<file path="config.mk">
export PLATFORM = asap7
export DESIGN_NAME = ack_bus_requester
export DESIGN_NICKNAME = d
export VERILOG_FILES = /design/src/rtl/ack_bus_requester.sv
export SDC_FILE = /design/constraint.sdc
export NUM_CORES = 1
export LEC_CHECK = 0
export BUFFER_PORTS_ARGS = -buffer_cell BUFx2_ASAP7_75t_R
export CAP_MARGIN = 20
export CORE_MARGIN = 1
export CORE_UTILIZATION = 60
export CORNER = TC
export CTS_CLUSTER_SIZE = 20
export DETAILED_ROUTE_END_ITERATION = 16
export GPL_ROUTABILITY_DRIVEN = 0
export PLACE_DENSITY = 0.81
export SETUP_SLACK_MARGIN = 5.0
export SLEW_MARGIN = 20
export SYNTH_ARGS = -nofsm -noshare
export SYNTH_HDL_FRONTEND = slang
export SYNTH_SLANG_ARGS = --single-unit
</file>
<file path="constraint.sdc">
# times in ps, capacitances in fF
create_clock -name clk -period 1115 [get_ports clk]
set_input_delay 55.75 -clock clk [delete_from_list [all_inputs] [get_ports clk]]
set_output_delay 55.75 -clock clk [all_outputs]
set_load 5 [all_outputs]
</file>
<file path="src/rtl/ack_bus_requester.sv">
// ack_bus_requester
//   Buffers completion tags from a local module in a 4-entry in-order FIFO
//   and hands them, one at a time, to a shared ack bus through a
//   request/grant handshake with an external arbiter.
//
// Ports
//   clk, rst_n    : clock, asynchronous active-low reset
//   done_valid    : local completion present this cycle
//   done_tag[2:0] : tag of that completion
//   done_ready    : FIFO has room (combinational, count != 4)
//   req           : request to the ack bus arbiter
//   ack_ready     : grant from the arbiter for this source
//   ack_valid     : this instance drives the ack bus this cycle
//   ack_tag[2:0]  : tag being acknowledged (0 when idle)
//   ack_src[1:0]  : SOURCE_ID while driving (0 when idle)
//   pending[2:0]  : FIFO occupancy, 0..4
//   overflow_err  : sticky, set by a completion offered while full
module ack_bus_requester #(
  parameter logic [1:0] SOURCE_ID = 2'b00
) (
  input  logic       clk,
  input  logic       rst_n,
  input  logic       done_valid,
  input  logic [2:0] done_tag,
  output logic       done_ready,
  output logic       req,
  input  logic       ack_ready,
  output logic       ack_valid,
  output logic [2:0] ack_tag,
  output logic [1:0] ack_src,
  output logic [2:0] pending,
  output logic       overflow_err
);

  typedef enum logic [1:0] {IDLE, REQ, DRIVE} state_t;

  state_t     state;
  logic [2:0] mem [4];
  logic [1:0] wr_ptr, rd_ptr;
  logic [2:0] count, count_nxt;
  logic       push, pop;

  // done_ready looks only at the pre-edge count, so a pop on the same edge
  // never opens room for a push into a full FIFO.
  assign done_ready = (count != 3'd4);
  assign push       = done_valid & done_ready;
  assign pop        = (state == DRIVE);
  assign count_nxt  = 3'(count + {2'b00, push} - {2'b00, pop});
  assign pending    = count;

  always_ff @(posedge clk) begin
    if (push) mem[wr_ptr] <= done_tag;
  end

  always_ff @(posedge clk or negedge rst_n) begin
    if (!rst_n) begin
      wr_ptr       <= 2'd0;
      rd_ptr       <= 2'd0;
      count        <= 3'd0;
      overflow_err <= 1'b0;
    end else begin
      if (push) wr_ptr <= wr_ptr + 2'd1;
      if (pop)  rd_ptr <= rd_ptr + 2'd1;
      count <= count_nxt;
      if (done_valid && !done_ready) overflow_err <= 1'b1;
    end
  end

  // Bus-side FSM. Outputs are registered; the head tag is latched on the
  // grant edge, which is safe because nothing pops while in REQ.
  always_ff @(posedge clk or negedge rst_n) begin
    if (!rst_n) begin
      state     <= IDLE;
      req       <= 1'b0;
      ack_valid <= 1'b0;
      ack_tag   <= 3'd0;
      ack_src   <= 2'd0;
    end else begin
      case (state)
        IDLE: begin
          if (count != 3'd0) begin
            state <= REQ;
            req   <= 1'b1;
          end
        end
        REQ: begin
          if (ack_ready) begin
            state     <= DRIVE;
            req       <= 1'b0;
            ack_valid <= 1'b1;
            ack_tag   <= mem[rd_ptr];
            ack_src   <= SOURCE_ID;
          end
        end
        DRIVE: begin
          // one bus cycle only; re-request if anything is left after the pop
          ack_valid <= 1'b0;
          ack_tag   <= 3'd0;
          ack_src   <= 2'd0;
          if (count_nxt != 3'd0) begin
            state <= REQ;
            req   <= 1'b1;
          end else begin
            state <= IDLE;
          end
        end
        default: begin
          state     <= IDLE;
          req       <= 1'b0;
          ack_valid <= 1'b0;
          ack_tag   <= 3'd0;
          ack_src   <= 2'd0;
        end
      endcase
    end
  end

endmodule

</file>
-- Word level (Yosys, flattened, before mapping)
Memories as Yosys holds them, arrays and structs flattened.
Index checks and enable logic that the tools add are counted.
- $add $sub $neg: 4
- eq/ne operators: 6
- multiplexer cells: 16
- bitwise gates (word level): 2
- reduce and logical (&&, ||, !) cells: 8
- operators with widths (operator ; number):
    $mux 1 ; 7
    $mux 2 ; 3
    $pmux 2 s3 ; 1
    $pmux 3 s2 ; 1
    $reduce_bool 3->1 ; 2
    $add 2x1->2 const B ; 2
    $ne 2x2->1 const B ; 2
    $pmux 2 s2 ; 1
    $reduce_and 2->1 ; 2
    $add 3x1->3 ; 1
    $mux 3 ; 1
    $ne 3x3->1 const B ; 1
    $pmux 1 s3 ; 1
    $reduce_and 3->1 ; 1
    $sub 3x1->3 ; 1
    $eq 2x1->1 const B ; 1
    $eq 2x2->1 const B ; 1
    $logic_not 2->1 ; 1
    $ne 2x1->1 const B ; 1
    $pmux 1 s2 ; 1
    $and 1x1->1 ; 1
    $logic_and 1x1->1 ; 1
    $logic_not 1->1 ; 1
    $not 1->1 ; 1
- flip-flop bits (word level): 17
- memory bits (writable): 12
- input bits: 7
- output and inout bits: 12
- logic and storage cells: 46
- memories: 1
- memories (memory ; depth ; width ; rd ports ; clocked after memory_dff ; wr ports ; line ; RTL):
    mem ; 4 ; 3 ; 1 ; 0 ; 1 ; 38 ; logic [2:0] mem [4];

-- Depth between registers and ports, before layout
Gate-level depths: netlist (run 1).
- word-level depth: 7
- gate-level depth with buffers: 10
- gate-level depth less buffers: 9

-- Worst setup path after synthesis (run 1)
No wires, ideal clock.
- path type: register -> register
- start: reg count[1], in the netlist pending[1]
- end: reg req
- library setup time: 19.1 ps
- arrival: 359.5 ps
- data required time: 1095.9 ps
- slack: 736.4 ps
- stages on the path, launching flop included: 10
- period minus slack after synthesis: 378.6 ps
- cells stage by stage: DFFASRHQNx1 > NAND2x1 > OR2x4 > BUFx2 > AO21x1 > FAx1 > INVx1 > OR3x1 > AO21x1 > OA31x2
- longest elaborated chain between the ends: 7
- elaborated cells on any way between the ends: 9
- those cells by class: add/sub: 2; eq/ne: 3; bitwise: 1; reduce/logical: 3
- RTL lines (item ; line ; RTL):
    start: declaration ; 40 ; logic [2:0] count, count_nxt;
    start signal: assignment ; 64 ; count <= count_nxt;
    $ne 3x3->1 ; 45 ; assign done_ready = (count != 3'd4);
    net done_ready ; 25 ; output logic done_ready,
    $and 1x1->1 ; 46 ; assign push = done_valid & done_ready;
    $add 3x1->3 ; 48 ; assign count_nxt = 3'(count + {2'b00, push} - {2'b00, pop});
    $sub 3x1->3 ; 48 ;
    net count_nxt[1] ; 40 ;
    $reduce_bool 3->1 ; 100 ; if (count_nxt != 3'd0) begin
    $ne 2x1->1 (no line) ; n/a ;
    $reduce_and 3->1 (no line) ; n/a ;
    end signal: assignment ; 74 ; req <= 1'b0;
    end signal: assignment ; 102 ; req <= 1'b1;
    end signal: assignment ; 109 ; req <= 1'b0;
    end: declaration ; 26 ; output logic req,
The timed path passes the listed nets, and every way through them passes these cells.
A chain may end at the register's enable or synchronous reset.

-- Worst setup path after layout (run 1)
- start: reg state[1]
- end: reg req
- longest elaborated chain between the ends: 5
- elaborated cells on any way between the ends: 10
- those cells by class: add/sub: 1; eq/ne: 5; mux: 1; reduce/logical: 3
- RTL lines (item ; line ; RTL):
    start: declaration ; 37 ; state_t state;
    start signal: assignment ; 73 ; state <= IDLE;
    start signal: assignment ; 82 ; state <= REQ;
    start signal: assignment ; 88 ; state <= DRIVE;
    $eq 2x2->1 ; 47 ; assign pop = (state == DRIVE);
    $sub 3x1->3 ; 48 ;
    net count_nxt[1] ; 40 ;
    $reduce_bool 3->1 ; 100 ;
    $ne 2x1->1 (no line) ; n/a ;
    $reduce_and 3->1 (no line) ; n/a ;
The timed path passes the listed nets, and every way through them passes these cells.

==> results of run 1 <==
==> cells by family after synthesis <==
| family | count (synthesis) | share of synthesized area [%] |
|---|---|---|
| other | 2 | 0.429 |
| buffers and inverters | 31 | 9.07 |
| AND/OR/NAND/NOR | 40 | 18.1 |
| XOR/XNOR | 6 | 4.79 |
| AO/OA/AOI/OAI | 41 | 21.6 |
| adder cells (fa/ha/maj) | 1 | 1.00 |
| flip-flops | 27 | 45.0 |
==> routing by layer <==
metal,GRT usage [%],up-vias
M7,0,-
M6,0,0
M5,2.31,0
M4,2.50,13
M3,14.0,57
M2,14.1,701
M1,-,513
==> cells in the mapped netlist, drive strengths merged <==
| cell type | n |
|---|---|
| BUF | 9 |
| AND4 | 1 |
| DFFASRHQN | 15 |
| DFFHQN | 12 |
| INV | 22 |
| OR2 | 3 |
| FA | 1 |
| OAI21 | 1 |
| XOR2 | 1 |
| AOI21 | 7 |
| NAND2 | 12 |
| OA21 | 2 |
| NAND3 | 1 |
| TIELO | 1 |
| OA211 | 10 |
| NOR3 | 1 |
| NOR2 | 4 |
| AND3 | 10 |
| AND2 | 3 |
| XNOR2 | 5 |
| AO21 | 19 |
| TIEHI | 1 |
| OA31 | 2 |
| OR3 | 5 |
==> sequential cells by signal, indices dropped and copies added, names as in the netlist <==
signal	flops
state	2
ack_valid	1
wr_ptr	2
req	1
ack_tag	3
overflow_err	1
rd_ptr	2
pending	3
mem	12
==> layout make-up <==
cell class	count	area (sq um)
Multi-Input combinational cell	88	9.29
Tie cell	17	0.744
Tap cell	42	1.22
Inverter	22	1.01
Timing Repair Buffer	16	1.17
Sequential cell	27	9.19
Clock inverter	1	0.0437
Fill cell	171	9.89
Clock buffer	3	0.219
==> power by group through the flow <==
stage	Clock [mW]	Sequential, mW	Combinational, mW
2_1_floorplan	0	0.0630	0.0793
3_3_place_gp	0	0.0686	0.0809
3_5_place_dp	0	0.0690	0.0820
4_1_cts	0.0114	0.0676	0.0823
5_1_grt	0.0121	0.0688	0.0857
6_report	0.0111	0.0675	0.0821
==> worst max-delay path, delay by kind of cell (launching register included) <==
kind	cells	cell delay, ps
AO/OA/AOI/OAI	2	46
XOR/XNOR	1	42
adder cells (fa/ha/maj)	1	65
buffers and inverters	2	60
flip-flops	1	94
AND/OR/NAND/NOR	3	79
==> through the flow <==
stage               total power, mW  hold slack (ps)  util, %  instance area [sq um]
finish                        0.161             1.99     69.8                   22.9
global route                  0.167            0.164     69.8                   22.9
CTS                           0.161             2.24     69.8                   22.9
detailed placement            0.151             57.0     69.0                   22.6
global placement              0.149             56.2     69.0                   22.6
floorplan                     0.142             34.6        -                   21.1
==> how the worst max path moves through the flow <==
stage	endpoint	slack [ps]	cells past startpoint
after floorplan	req$_DFFE_PN0P_	736	9
after global placement	req$_DFFE_PN0P_	732	9
after detailed placement	req$_DFFE_PN0P_	720	9
after CTS	req$_DFFE_PN0P_	716	9
after global routing	req$_DFFE_PN0P_	699	9
final	req$_DFFE_PN0P_	716	9
==> run summary, run 1 <==
The number of warning messages in the yosys log came out at 1. Setup repair after global routing left no endpoint under its margin. The count of H-tree levels built during CTS is 1. Counting flops and latches in the post-synthesis netlist gives 27. Logic gate share of total power: 51.1%. The detailed router put a total of 115 um of wire on M2. In this run the critical register-to-register path is launched from state[1]$_DFFE_PN0P_. After detailed routing, the M4 layer carries 25 um of wire. The layout net count came out at 183. For this run, the detailed router's first-pass iteration total came to 2. For the worst flop-to-flop path, the logic depth is 9.

The post-detailed-route count of antenna-violating nets is 0. STA classifies the critical path endpoint as a register. OpenSTA, run right after detailed placement, puts the worst setup slack at 720 ps. The worst-path cell with the longest stage delay was DFFASRHQNx1_ASAP7_75t_R.

The run gives 29 as the number of distinct library cells after synthesis. The relative contribution of sequential cells to total power is 42.0%, and the data required time at the worst endpoint is 1155 ps. Excluding fillers, the count of instances in the completed layout stands at 216. After detailed routing, the average wire length per cell comes to 1.39 um. TritonCTS built the clock tree. Of the cells placed in the final design, the portion with a size suffix greater than 1 is 26.4%.

Entering global routing, the biggest net connects 16 pins. Headroom to the max-slew limit came out at 64.6%. For the final routed database, the setup TNS stands at 0 ps.

STA puts the critical path data arrival time at 439 ps. The critical path goes through INVx1 -> NAND2x1 -> XNOR2x2 -> AND2x2 -> FAx1 -> INVx1 -> OR3x1 -> AO21x1 -> OA31x2. The largest total area in the synthesized netlist belongs to DFFASRHQNx1_ASAP7_75t_R. The number of max-slew violations in the final report is 0. The run finished with clean final reports. The tools report the number of clock sinks as 27. The layout-stage area growth over the synthesis result works out to 12.1%. The die covers 61.3 sq um. For the pin with the worst max-slew slack, the measured transition is 113 ps.

The share of total power dissipated in the clock network is 6.9%. The run gives 148 as the instance count of the mapped netlist. Number of gates given a new drive strength after cts: 0. The tools report the total overflow reported by the global router as 0.

The logs give 301 um for the overall routed net length and 1275 for the via count of the first global-routing pass. Setup violations remaining at the end of the flow were counted as 0. Net switching is 41.1% of the power. Dividing the final minimum period by the clock period gives 35.8%.

The tools report the buffer type at the clock tree root as BUFx2_ASAP7_75t_R. The worst register-to-register path ends at req$_DFFE_PN0P_. The half-perimeter wire length of the detailed placement result is 240 um. The via density per instance is 5.94, and the switching power of the nets is 0.0661 mW.

The tools report the number of CTS-inserted buffers as 3. The part of the Yosys area used for sequential elements is 45.0%. During placement, the flow inserted port buffers numbering 16.

The clock-pin slew on the worst setup and hold paths is 43 ps. On the final layout, the worst clock skew is 4.27 ps. In this design, the critical path's most frequently occurring cell is INVx1_ASAP7_75t_R. The total global routing track utilization is 6.73%. Across the run, the number of max-cap violations was 0. The floorplan has 21 rows.

Buffers added to address setup during post-CTS repair amount to 0. The critical path class was register to register. The number of hold buffers added after CTS came out at 0.

The starting density of the core was 62.3%. Launching element type of the critical path: a register. The deepest clock path buffer count came out at 2.

The topmost layer with routed signal wires is M5. The path class of the tightest hold or removal check is input port to async pin. Summing every instance area after synthesis gives 20.4 sq um. For this design the ratio of total power to cell area is 7030 nW/um^2. For the hold violation total from the final report, the log shows 0. The floorplan die height is 7.83 um.

The cell-internal power is 0.0947 mW, and the leakage power figure is 14.7 nW. Via count: 1284. Number of remaining DRC errors: 0. The library cells used most frequently in the layout, excluding fill and tap cells, are INVx1_ASAP7_75t_R (22), AO21x1_ASAP7_75t_R (19), BUFx2_ASAP7_75t_R (19). The tools report the setup slack of the worst register-to-register path as 716 ps. The insertion delay to the later sink of the worst-skew pair was 50 ps; the M3 routed wirelength was 150 um.

After synthesis, the cell types taking the most area are DFFASRHQNx1_ASAP7_75t_R (28%), DFFHQNx1_ASAP7_75t_R (17%), AO21x1_ASAP7_75t_R (8.1%), OA211x2_ASAP7_75t_R (5.7%), NAND2x1_ASAP7_75t_R (5.1%). The most common library cell in the layout ignoring fill and taps is INVx1_ASAP7_75t_R. The cell total after placement was 212. In the post-route analysis, the smallest setup slack over all paths is 716 ps. Beginning of the critical path: state[1]$_DFFE_PN0P_. The worst stage delay on the critical path works out to 94 ps. Summed over its instances, the top area cell type makes up 27.9% of the synthesized netlist area. The first global-routing pass estimated 525 um of wire. Each instance of the synthesized netlist takes up on average 0.138 sq um. The maximum VDD drop is 3.55 mV, and the final critical path time including I/O delays and setup is 399 ps. The detailed router finished its first iteration with 14 violations. The horizontal die dimension is 7.83 um, and the number of inserted diodes is 0.

Number of top-level pins: 19. Of all nets on the critical path, the largest fanout is 10. For the achievable clock frequency, the log shows 2500 MHz. In this run the standard cell core region covers 32.8 sq um.
Power figures use the tool's default switching activity.
==> run 2: changes to the inputs <==
Settings changed: CORE_UTILIZATION 60 to 57, PLACE_DENSITY 0.81 to 0.78.
Clock period 1115 ps to 400 ps, I/O delays scaled along.
==> run 2 against run 1 <==
Net effect:
- utilization grew 0.43 points
- via count grew 2.9%
- fmax grew 11%
- flip-flop and latch count is the same
- sequential share of layout area shrank 1.3 points
- clock skew grew 0.40 ps
- first-iteration DRC count grew 110%
- sequential power grew to 2.7 times the previous value
- global-route usage shrank 0.42 points
- combinational power grew to 2.9 times the previous value
- highest routed layer unchanged
==> run summary, run 2 (synthesis results as in run 1) <==
The data arrival time of the critical path is 399 ps (-40 ps). The number of placement rows was 21 (unchanged). The run gives 33.7 sq um (+2.8%) as the placeable core region.

The total overflow reported by the global router is 0 (unchanged), and the initial detailed-routing violation count is 30 (+16). The library cells used most frequently in the layout, excluding fill and tap cells, are BUFx2_ASAP7_75t_R (28), INVx1_ASAP7_75t_R (21), AO21x1_ASAP7_75t_R (19). The quantity of I/O buffers inserted on ports came out at 16 (unchanged).

Among all stages on the critical path, the largest delay is contributed by DFFASRHQNx1_ASAP7_75t_R. The number of top-level pins came out at 19 (unchanged). For the number of CTS-inserted buffers, the log shows 3 (unchanged).

The worst relative slew slack is 64.4% (-0.24 points), and the floorplan die height is 7.98 um (+1.9%). The deepest clock path buffer count was 2 (unchanged); the flip-flop count of the largest register, all copies and words added was 12 (unchanged). The critical path class was register to register. The critical path goes through NAND2x1 -> XNOR2x2 -> AND2x2 -> FAx1 -> INVx1 -> OR3x1 -> AO21x1 -> OA31x2.

The overall routed net length is 315 um (+4.7%). The horizontal die dimension works out to 7.98 um (+1.9%). The run gives 0 ps (unchanged) as the setup TNS. For the total of max-cap violations, the log shows 0 (unchanged). Kind of cell with the highest combined delay on the critical path: flip-flops. The overall power consumption was 0.455 mW (+180%). The hold violation total from the final report is 0 (unchanged). Final-report setup violation count: 0 (unchanged). The logs give 1290 (+1.2%) for the via count of the first global-routing pass and 27 (unchanged) for the number of clock sinks. The number of detailed-route iterations in the first pass is 2 (unchanged), and the data required time at the worst endpoint is 441 ps (-714 ps).

In this run the clock root is driven by a BUFx2_ASAP7_75t_R. For the number of max-slew violations in the final report, the log shows 0 (unchanged). The element type at the critical path end was a register.

The starting density of the core was 60.6% (-1.7 points). The worst setup path is launched from a register. The achievable clock frequency came out at 2790 MHz (+11%).

For the number of inserted diodes, the log shows 0 (unchanged). The clock-pin slew on the worst setup and hold paths is 44 ps (about the same), and the half-perimeter wire length of the detailed placement result is 252 um (+5.0%). The count of H-tree levels built during CTS is 1 (unchanged), and the buffers plus inverters on the worst setup path is 1 (-1). The wire length per cell works out to 1.39 um (about the same). The post-detailed-route count of antenna-violating nets was 0 (unchanged). The via count came out at 1321 (+2.9%). For the first-pass GRT wire length, the log shows 538 um (+2.5%).

In this run the worst hold path is classified as input port to register. The via density per instance was 5.85 (-1.7%); the area enclosed by the die boundary was 63.7 sq um (+3.9%). The flow ran to the end, and the final reports show no timing, DRC or antenna violations. Layout-stage area growth over the synthesis result: 15.9%. The logs give 0 (unchanged) for the number of remaining DRC errors and 15.5 nW (+5.7%) for the leakage power figure. The pin count of the biggest net entering global routing was 16 (unchanged); the fraction of layout cells with a size suffix above 1 was 31.0% (+4.5 points).

The power per cell area was 19200 nW/um^2 (+170%). The tools report the insertion delay to the later sink of the worst-skew pair as 51 ps (about the same). For the final clock skew, the log shows 4.67 ps (+0.397 ps).

Setup repair after global routing left no endpoint under its margin. The number of inserted filler cells in the final layout came out at 181 (+5.8%). The run gives 0 (unchanged) as the total setup buffers inserted after CTS.

Maximum VDD drop: 4.36 mV (+23%). The final critical path time including I/O delays and setup works out to 359 ps (-40.7 ps). Ranked by flip-flop count, first place goes to mem. The ratio of final minimum period to clock period is 89.7% (+54 points). The highest fanout seen on the critical path is 5 (-5), and the layout net count is 193 (+5.5%). Leaving out fill and tap cells, the most frequent cell in the layout is BUFx2_ASAP7_75t_R.

TritonCTS built the clock tree. The slew at the pin closest to its max-slew limit was 114 ps (+0.763 ps). The total global routing track utilization was 6.31% (-0.42 points); the worst stage delay on the critical path was 84 ps (-10 ps).
run 2: layout make-up:
class	count	area, sq um	share of cell area (%)
Tie cell	17	0.744	3.14
Multi-Input combinational cell	88	9.29	39.2
Clock buffer	4	0.292	1.23
Tap cell	42	1.22	5.18
Inverter	22	1.01	4.25
Sequential cell	27	9.19	38.8
Timing Repair Buffer	26	1.92	8.13
run 2: worst register-to-register path, delay by kind of cell, from the launching register on:
family	cells	stage delay [ps]
AOI/OAI and AO/OA	2	46
DFF	1	84
buffers and inverters	1	29
xor gates and xnor gates	1	43
and+or+nand+nor	3	83
adders and majority gates	1	63
run 2: repair_timing:
| action | in CTS | in global routing |
|---|---|---|
| hold endpoints to repair | 25 | 0 |
| hold buffers | 8 | 0 |
| gates resized for setup | 0 | 0 |
| setup endpoints to repair | 0 | 0 |
run 2: routing by layer:
metal,global-route usage (%),routed length [um],vias up
M7,0,0,-
M6,0,0,0
M5,1.99,10,0
M4,2.03,28,11
M3,13.2,160,67
M2,13.6,116,709
M1,-,-,534
run 2: path summary, 6_finish.rpt:
| kind | start | endpoint | slack, ps | depth (start not counted) |
|---|---|---|---|---|
| setup / recovery | state[0]$_DFFE_PN0P_ | req$_DFFE_PN0P_ | 41 | 8 |
| max in group asynchronous | rst_n | wr_ptr[1]$_DFFE_PN0P_ | 365 | 4 |
| min in group asynchronous | rst_n | ack_tag[0]$_DFFE_PN0P_ | 11 | 4 |
| hold reg to reg | overflow_err$_DFFE_PN0P_ | overflow_err$_DFFE_PN0P_ | 55 | 1 |
| hold / removal | done_tag[0] | mem[0][0]$_DFFE_PP_ | 6 | 3 |
| setup reg to reg | state[0]$_DFFE_PN0P_ | req$_DFFE_PN0P_ | 41 | 8 |
run 2: stage by stage:
step                util (%)  area (sq um)  std cells  worst slack (ps)  hold WS (ps)
floorplan                  -          21.1        163              21.4         -1.16
global placement        67.7          22.8        214              56.4          29.1
detailed placement      67.7          22.8        214              45.4          29.6
CTS                     70.3          23.7        226              41.2          6.12
global route            70.3          23.7        226              26.6          4.15
finish                  70.3          23.7        226              41.3          5.84
run 2: report_power, final:
part	internal, mW	switching [mW]
sequential	0.144	0.0380
clock	0.0103	0.0229
combinational	0.116	0.124
==> run 3: changes to the inputs <==
Settings changed: ABC_AREA set to 0, CORE_UTILIZATION 57 to 60, CTS_BUF_LIST set to BUFx4_ASAP7_75t_R, PLACE_DENSITY 0.78 to 0.81.
==> run 3 against run 2 <==
Net effect:
- global-route usage rose by 0.96 points
- final area rose by 0.37%
- worst setup slack improved by 3.7 ps
- sequential power barely moved
- non-clock buffer count did not move
- flip-flop and latch count did not move
- critical path depth did not move
- via count rose by 2.8%
- clock power rose by 18%
- combinational power barely moved
- register-to-register slack improved by 4 ps
- largest cell class unchanged
- largest power group unchanged
- highest routed layer unchanged
==> run summary, run 3 (synthesis results as in run 1) <==
The tools report the data required time at the worst endpoint as 440 ps (about the same). The area enclosed by the die boundary is 61.3 sq um (-3.8%). The tools report the share of power burned in the clock network as 8.5% (+1.2 points). The cell-internal power was 0.275 mW (+1.8%); the horizontal die dimension was 7.83 um (-1.9%). The run gives 0 (unchanged) as the total of max-cap violations. The switching power of the nets was 0.188 mW (+1.5%). The logic gate share of total power is 52.0% (-0.8 points). The quantity of I/O buffers inserted on ports is 16 (unchanged), and the non-filler instance count after layout is 226 (unchanged). The top cell types in the final layout, fill and taps aside, are BUFx2_ASAP7_75t_R (24), INVx1_ASAP7_75t_R (21), AO21x1_ASAP7_75t_R (19). Fraction of layout cells with a size suffix above 1: 31.0% (unchanged).

The logs give 64.0% (-0.44 points) for the worst relative slew slack and 332 um (+5.4%) for the overall routed net length. The worst setup path is launched from a register. The flip-flop count of the largest register, all copies and words added is 12 (unchanged).

The topmost layer with routed signal wires is M5. The wire length per cell was 1.47 um (+5.4%); the setup TNS was 0 ps (unchanged). The insertion delay to the later sink of the worst-skew pair came out at 55 ps (+5 ps). Total global routing track utilization: 7.27% (+0.96 points).

The area taken by multi-input logic gates is 9.29 sq um (unchanged), and the hold violation total from the final report is 0 (unchanged). The run finished with clean final reports. The logs give 2 (unchanged) for the number of detailed-route iterations in the first pass and 1344 (+4.2%) for the via count of the first global-routing pass. The data arrival time of the critical path came out at 395 ps (-4 ps).

TritonCTS built the clock tree. The ratio of final minimum period to clock period is 88.8% (-0.92 points). The worst hold slack is 6.82 ps (+0.981 ps), and the total overflow reported by the global router is 0 (unchanged).

The relative contribution of sequential cells to total power is 39.5% (-0.5 points), and the number of inserted filler cells in the final layout is 166 (-8.3%). The via count was 1358 (+2.8%); the overall power consumption was 0.463 mW (+1.7%). Counting flops per register, the top entry is mem.

The post-detailed-route count of antenna-violating nets is 0 (unchanged), and the via density per instance is 6.01 (+2.8%). Highest fanout seen on the critical path: 5 (unchanged). The final critical path time including I/O delays and setup was 355 ps (-3.67 ps). The fraction of power spent switching nets was 40.6% (-0.086 points).

The run gives 45.0 ps (+3.67 ps) as the worst-case setup margin in the final layout. The worst slack at placement came out at 49.8 ps (+4.43 ps). The initial detailed-routing violation count is 28 (-6.7%), and the number of max-slew violations in the final report is 0 (unchanged).

STA classifies the critical path endpoint as a register. The maximum VDD drop came out at 12.1 mV (+180%). The number of cells traversed by the worst register-to-register path came out at 8 (unchanged). The tools report the M3 routed wirelength as 171 um (+6.9%). In this run the clock root is driven by a BUFx4_ASAP7_75t_R. The register area is 9.19 sq um (unchanged), and the number of remaining DRC errors is 0 (unchanged). The slew at the pin closest to its max-slew limit came out at 115 ps (+1.40 ps). The number of gates given a new drive strength after cts was 0 (unchanged). The final design instance area without fill is 23.8 sq um (+0.37%). The worst setup path is of the register to register kind.

For the number of inserted diodes, the log shows 0 (unchanged). The clock-pin slew on the worst setup and hold paths is 28 ps (-16 ps), and the cell total after placement is 214 (unchanged). Leaving out fill and tap cells, the most frequent cell in the layout is BUFx2_ASAP7_75t_R.

The floorplan die height is 7.83 um (-1.9%), and the number of clock sinks is 27 (unchanged). The count of cells along the worst hold path came out at 3 (unchanged). The layout net count is 193 (unchanged). The number of placement rows was 21 (unchanged); the final clock skew was 3.81 ps (-0.859 ps). The tools report the number of top-level pins as 19 (unchanged). The leakage power figure is 15.7 nW (+1.0%), and the cell area reported after detailed placement is 22.8 sq um (unchanged).

Setup repair after global routing left no endpoint under its margin. The layout-stage area growth over the synthesis result works out to 16.4%. The final cell utilization of the core was 72.5% (+2.2 points); the M4 routed wirelength was 28 um (unchanged). The number of CTS-inserted buffers is 3 (unchanged), and the deepest clock path buffer count is 2 (unchanged).

The first-pass GRT wire length is 566 um (+5.2%). The starting density of the core was 62.3% (+1.7 points); the power per cell area was 19500 nW/um^2 (+1.3%). The achievable clock frequency was 2820 MHz (+1.0%). The half-perimeter wire length of the detailed placement result is 257 um (+2.0%), and the count of H-tree levels built during CTS is 1 (unchanged).

The tools report the pin count of the biggest net entering global routing as 16 (unchanged). The run gives 32.8 sq um (-2.7%) as the placeable core region. The run gives 0 (unchanged) as the final-report setup violation count. The min-delay analysis places its worst path in the category input port to register. For the M2 layer wirelength in the final routing, the log shows 122 um (+5.2%).
==> run 3: what timing repair did <==
item	4_1_cts	5_1_grt
setup buffers	0	0
hold endpoints to repair	25	0
hold buffers	8	0
==> run 3: final timing paths <==
kind,from,to,slack (ps)
max,state[0]$_DFFE_PN0P_,req$_DFFE_PN0P_,45
min,done_tag[0],mem[1][0]$_DFFE_PP_,7
max reg2reg,state[0]$_DFFE_PN0P_,req$_DFFE_PN0P_,45
min reg2reg,overflow_err$_DFFE_PN0P_,overflow_err$_DFFE_PN0P_,56
max in group asynchronous,rst_n,overflow_err$_DFFE_PN0P_,367
min in group asynchronous,rst_n,ack_tag[0]$_DFFE_PN0P_,11
==> run 3: critical path: stages (launching register included) <==
cell,delay [ps]
DFFASRHQNx1_ASAP7_75t_R,80
NAND2x1_ASAP7_75t_R,41
XNOR2x2_ASAP7_75t_R,43
AND2x2_ASAP7_75t_R,21
FAx1_ASAP7_75t_R,60
INVx1_ASAP7_75t_R,27
OR3x1_ASAP7_75t_R,21
AO21x1_ASAP7_75t_R,20
OA31x2_ASAP7_75t_R,26
==> run 3: final cells by class <==
type                            instances  area share (%)
Multi-Input combinational cell         88            39.1
Clock buffer                            3            1.29
Timing Repair Buffer                   26            8.10
Inverter                               22            4.24
Tie cell                               17            3.13
Sequential cell                        27            38.7
Tap cell                               42            5.16
Clock inverter                          1           0.307
==> run 3: power by group through the flow <==
stage | Clock [mW] | Sequential (mW) | Combinational [mW]
floorplan | 0 | 0.175 | 0.221
global placement | 0 | 0.185 | 0.235
finish | 0.0393 | 0.183 | 0.241
detailed placement | 0 | 0.187 | 0.239
CTS | 0.0395 | 0.183 | 0.241
global route | 0.0417 | 0.186 | 0.252
==> run 3: layer usage <==
metal	track usage (%)	up-vias
M2	15.3	743
M1	-	533
M3	15.8	71
M7	0	-
M5	2.16	0
M6	0	0
M4	2.15	11
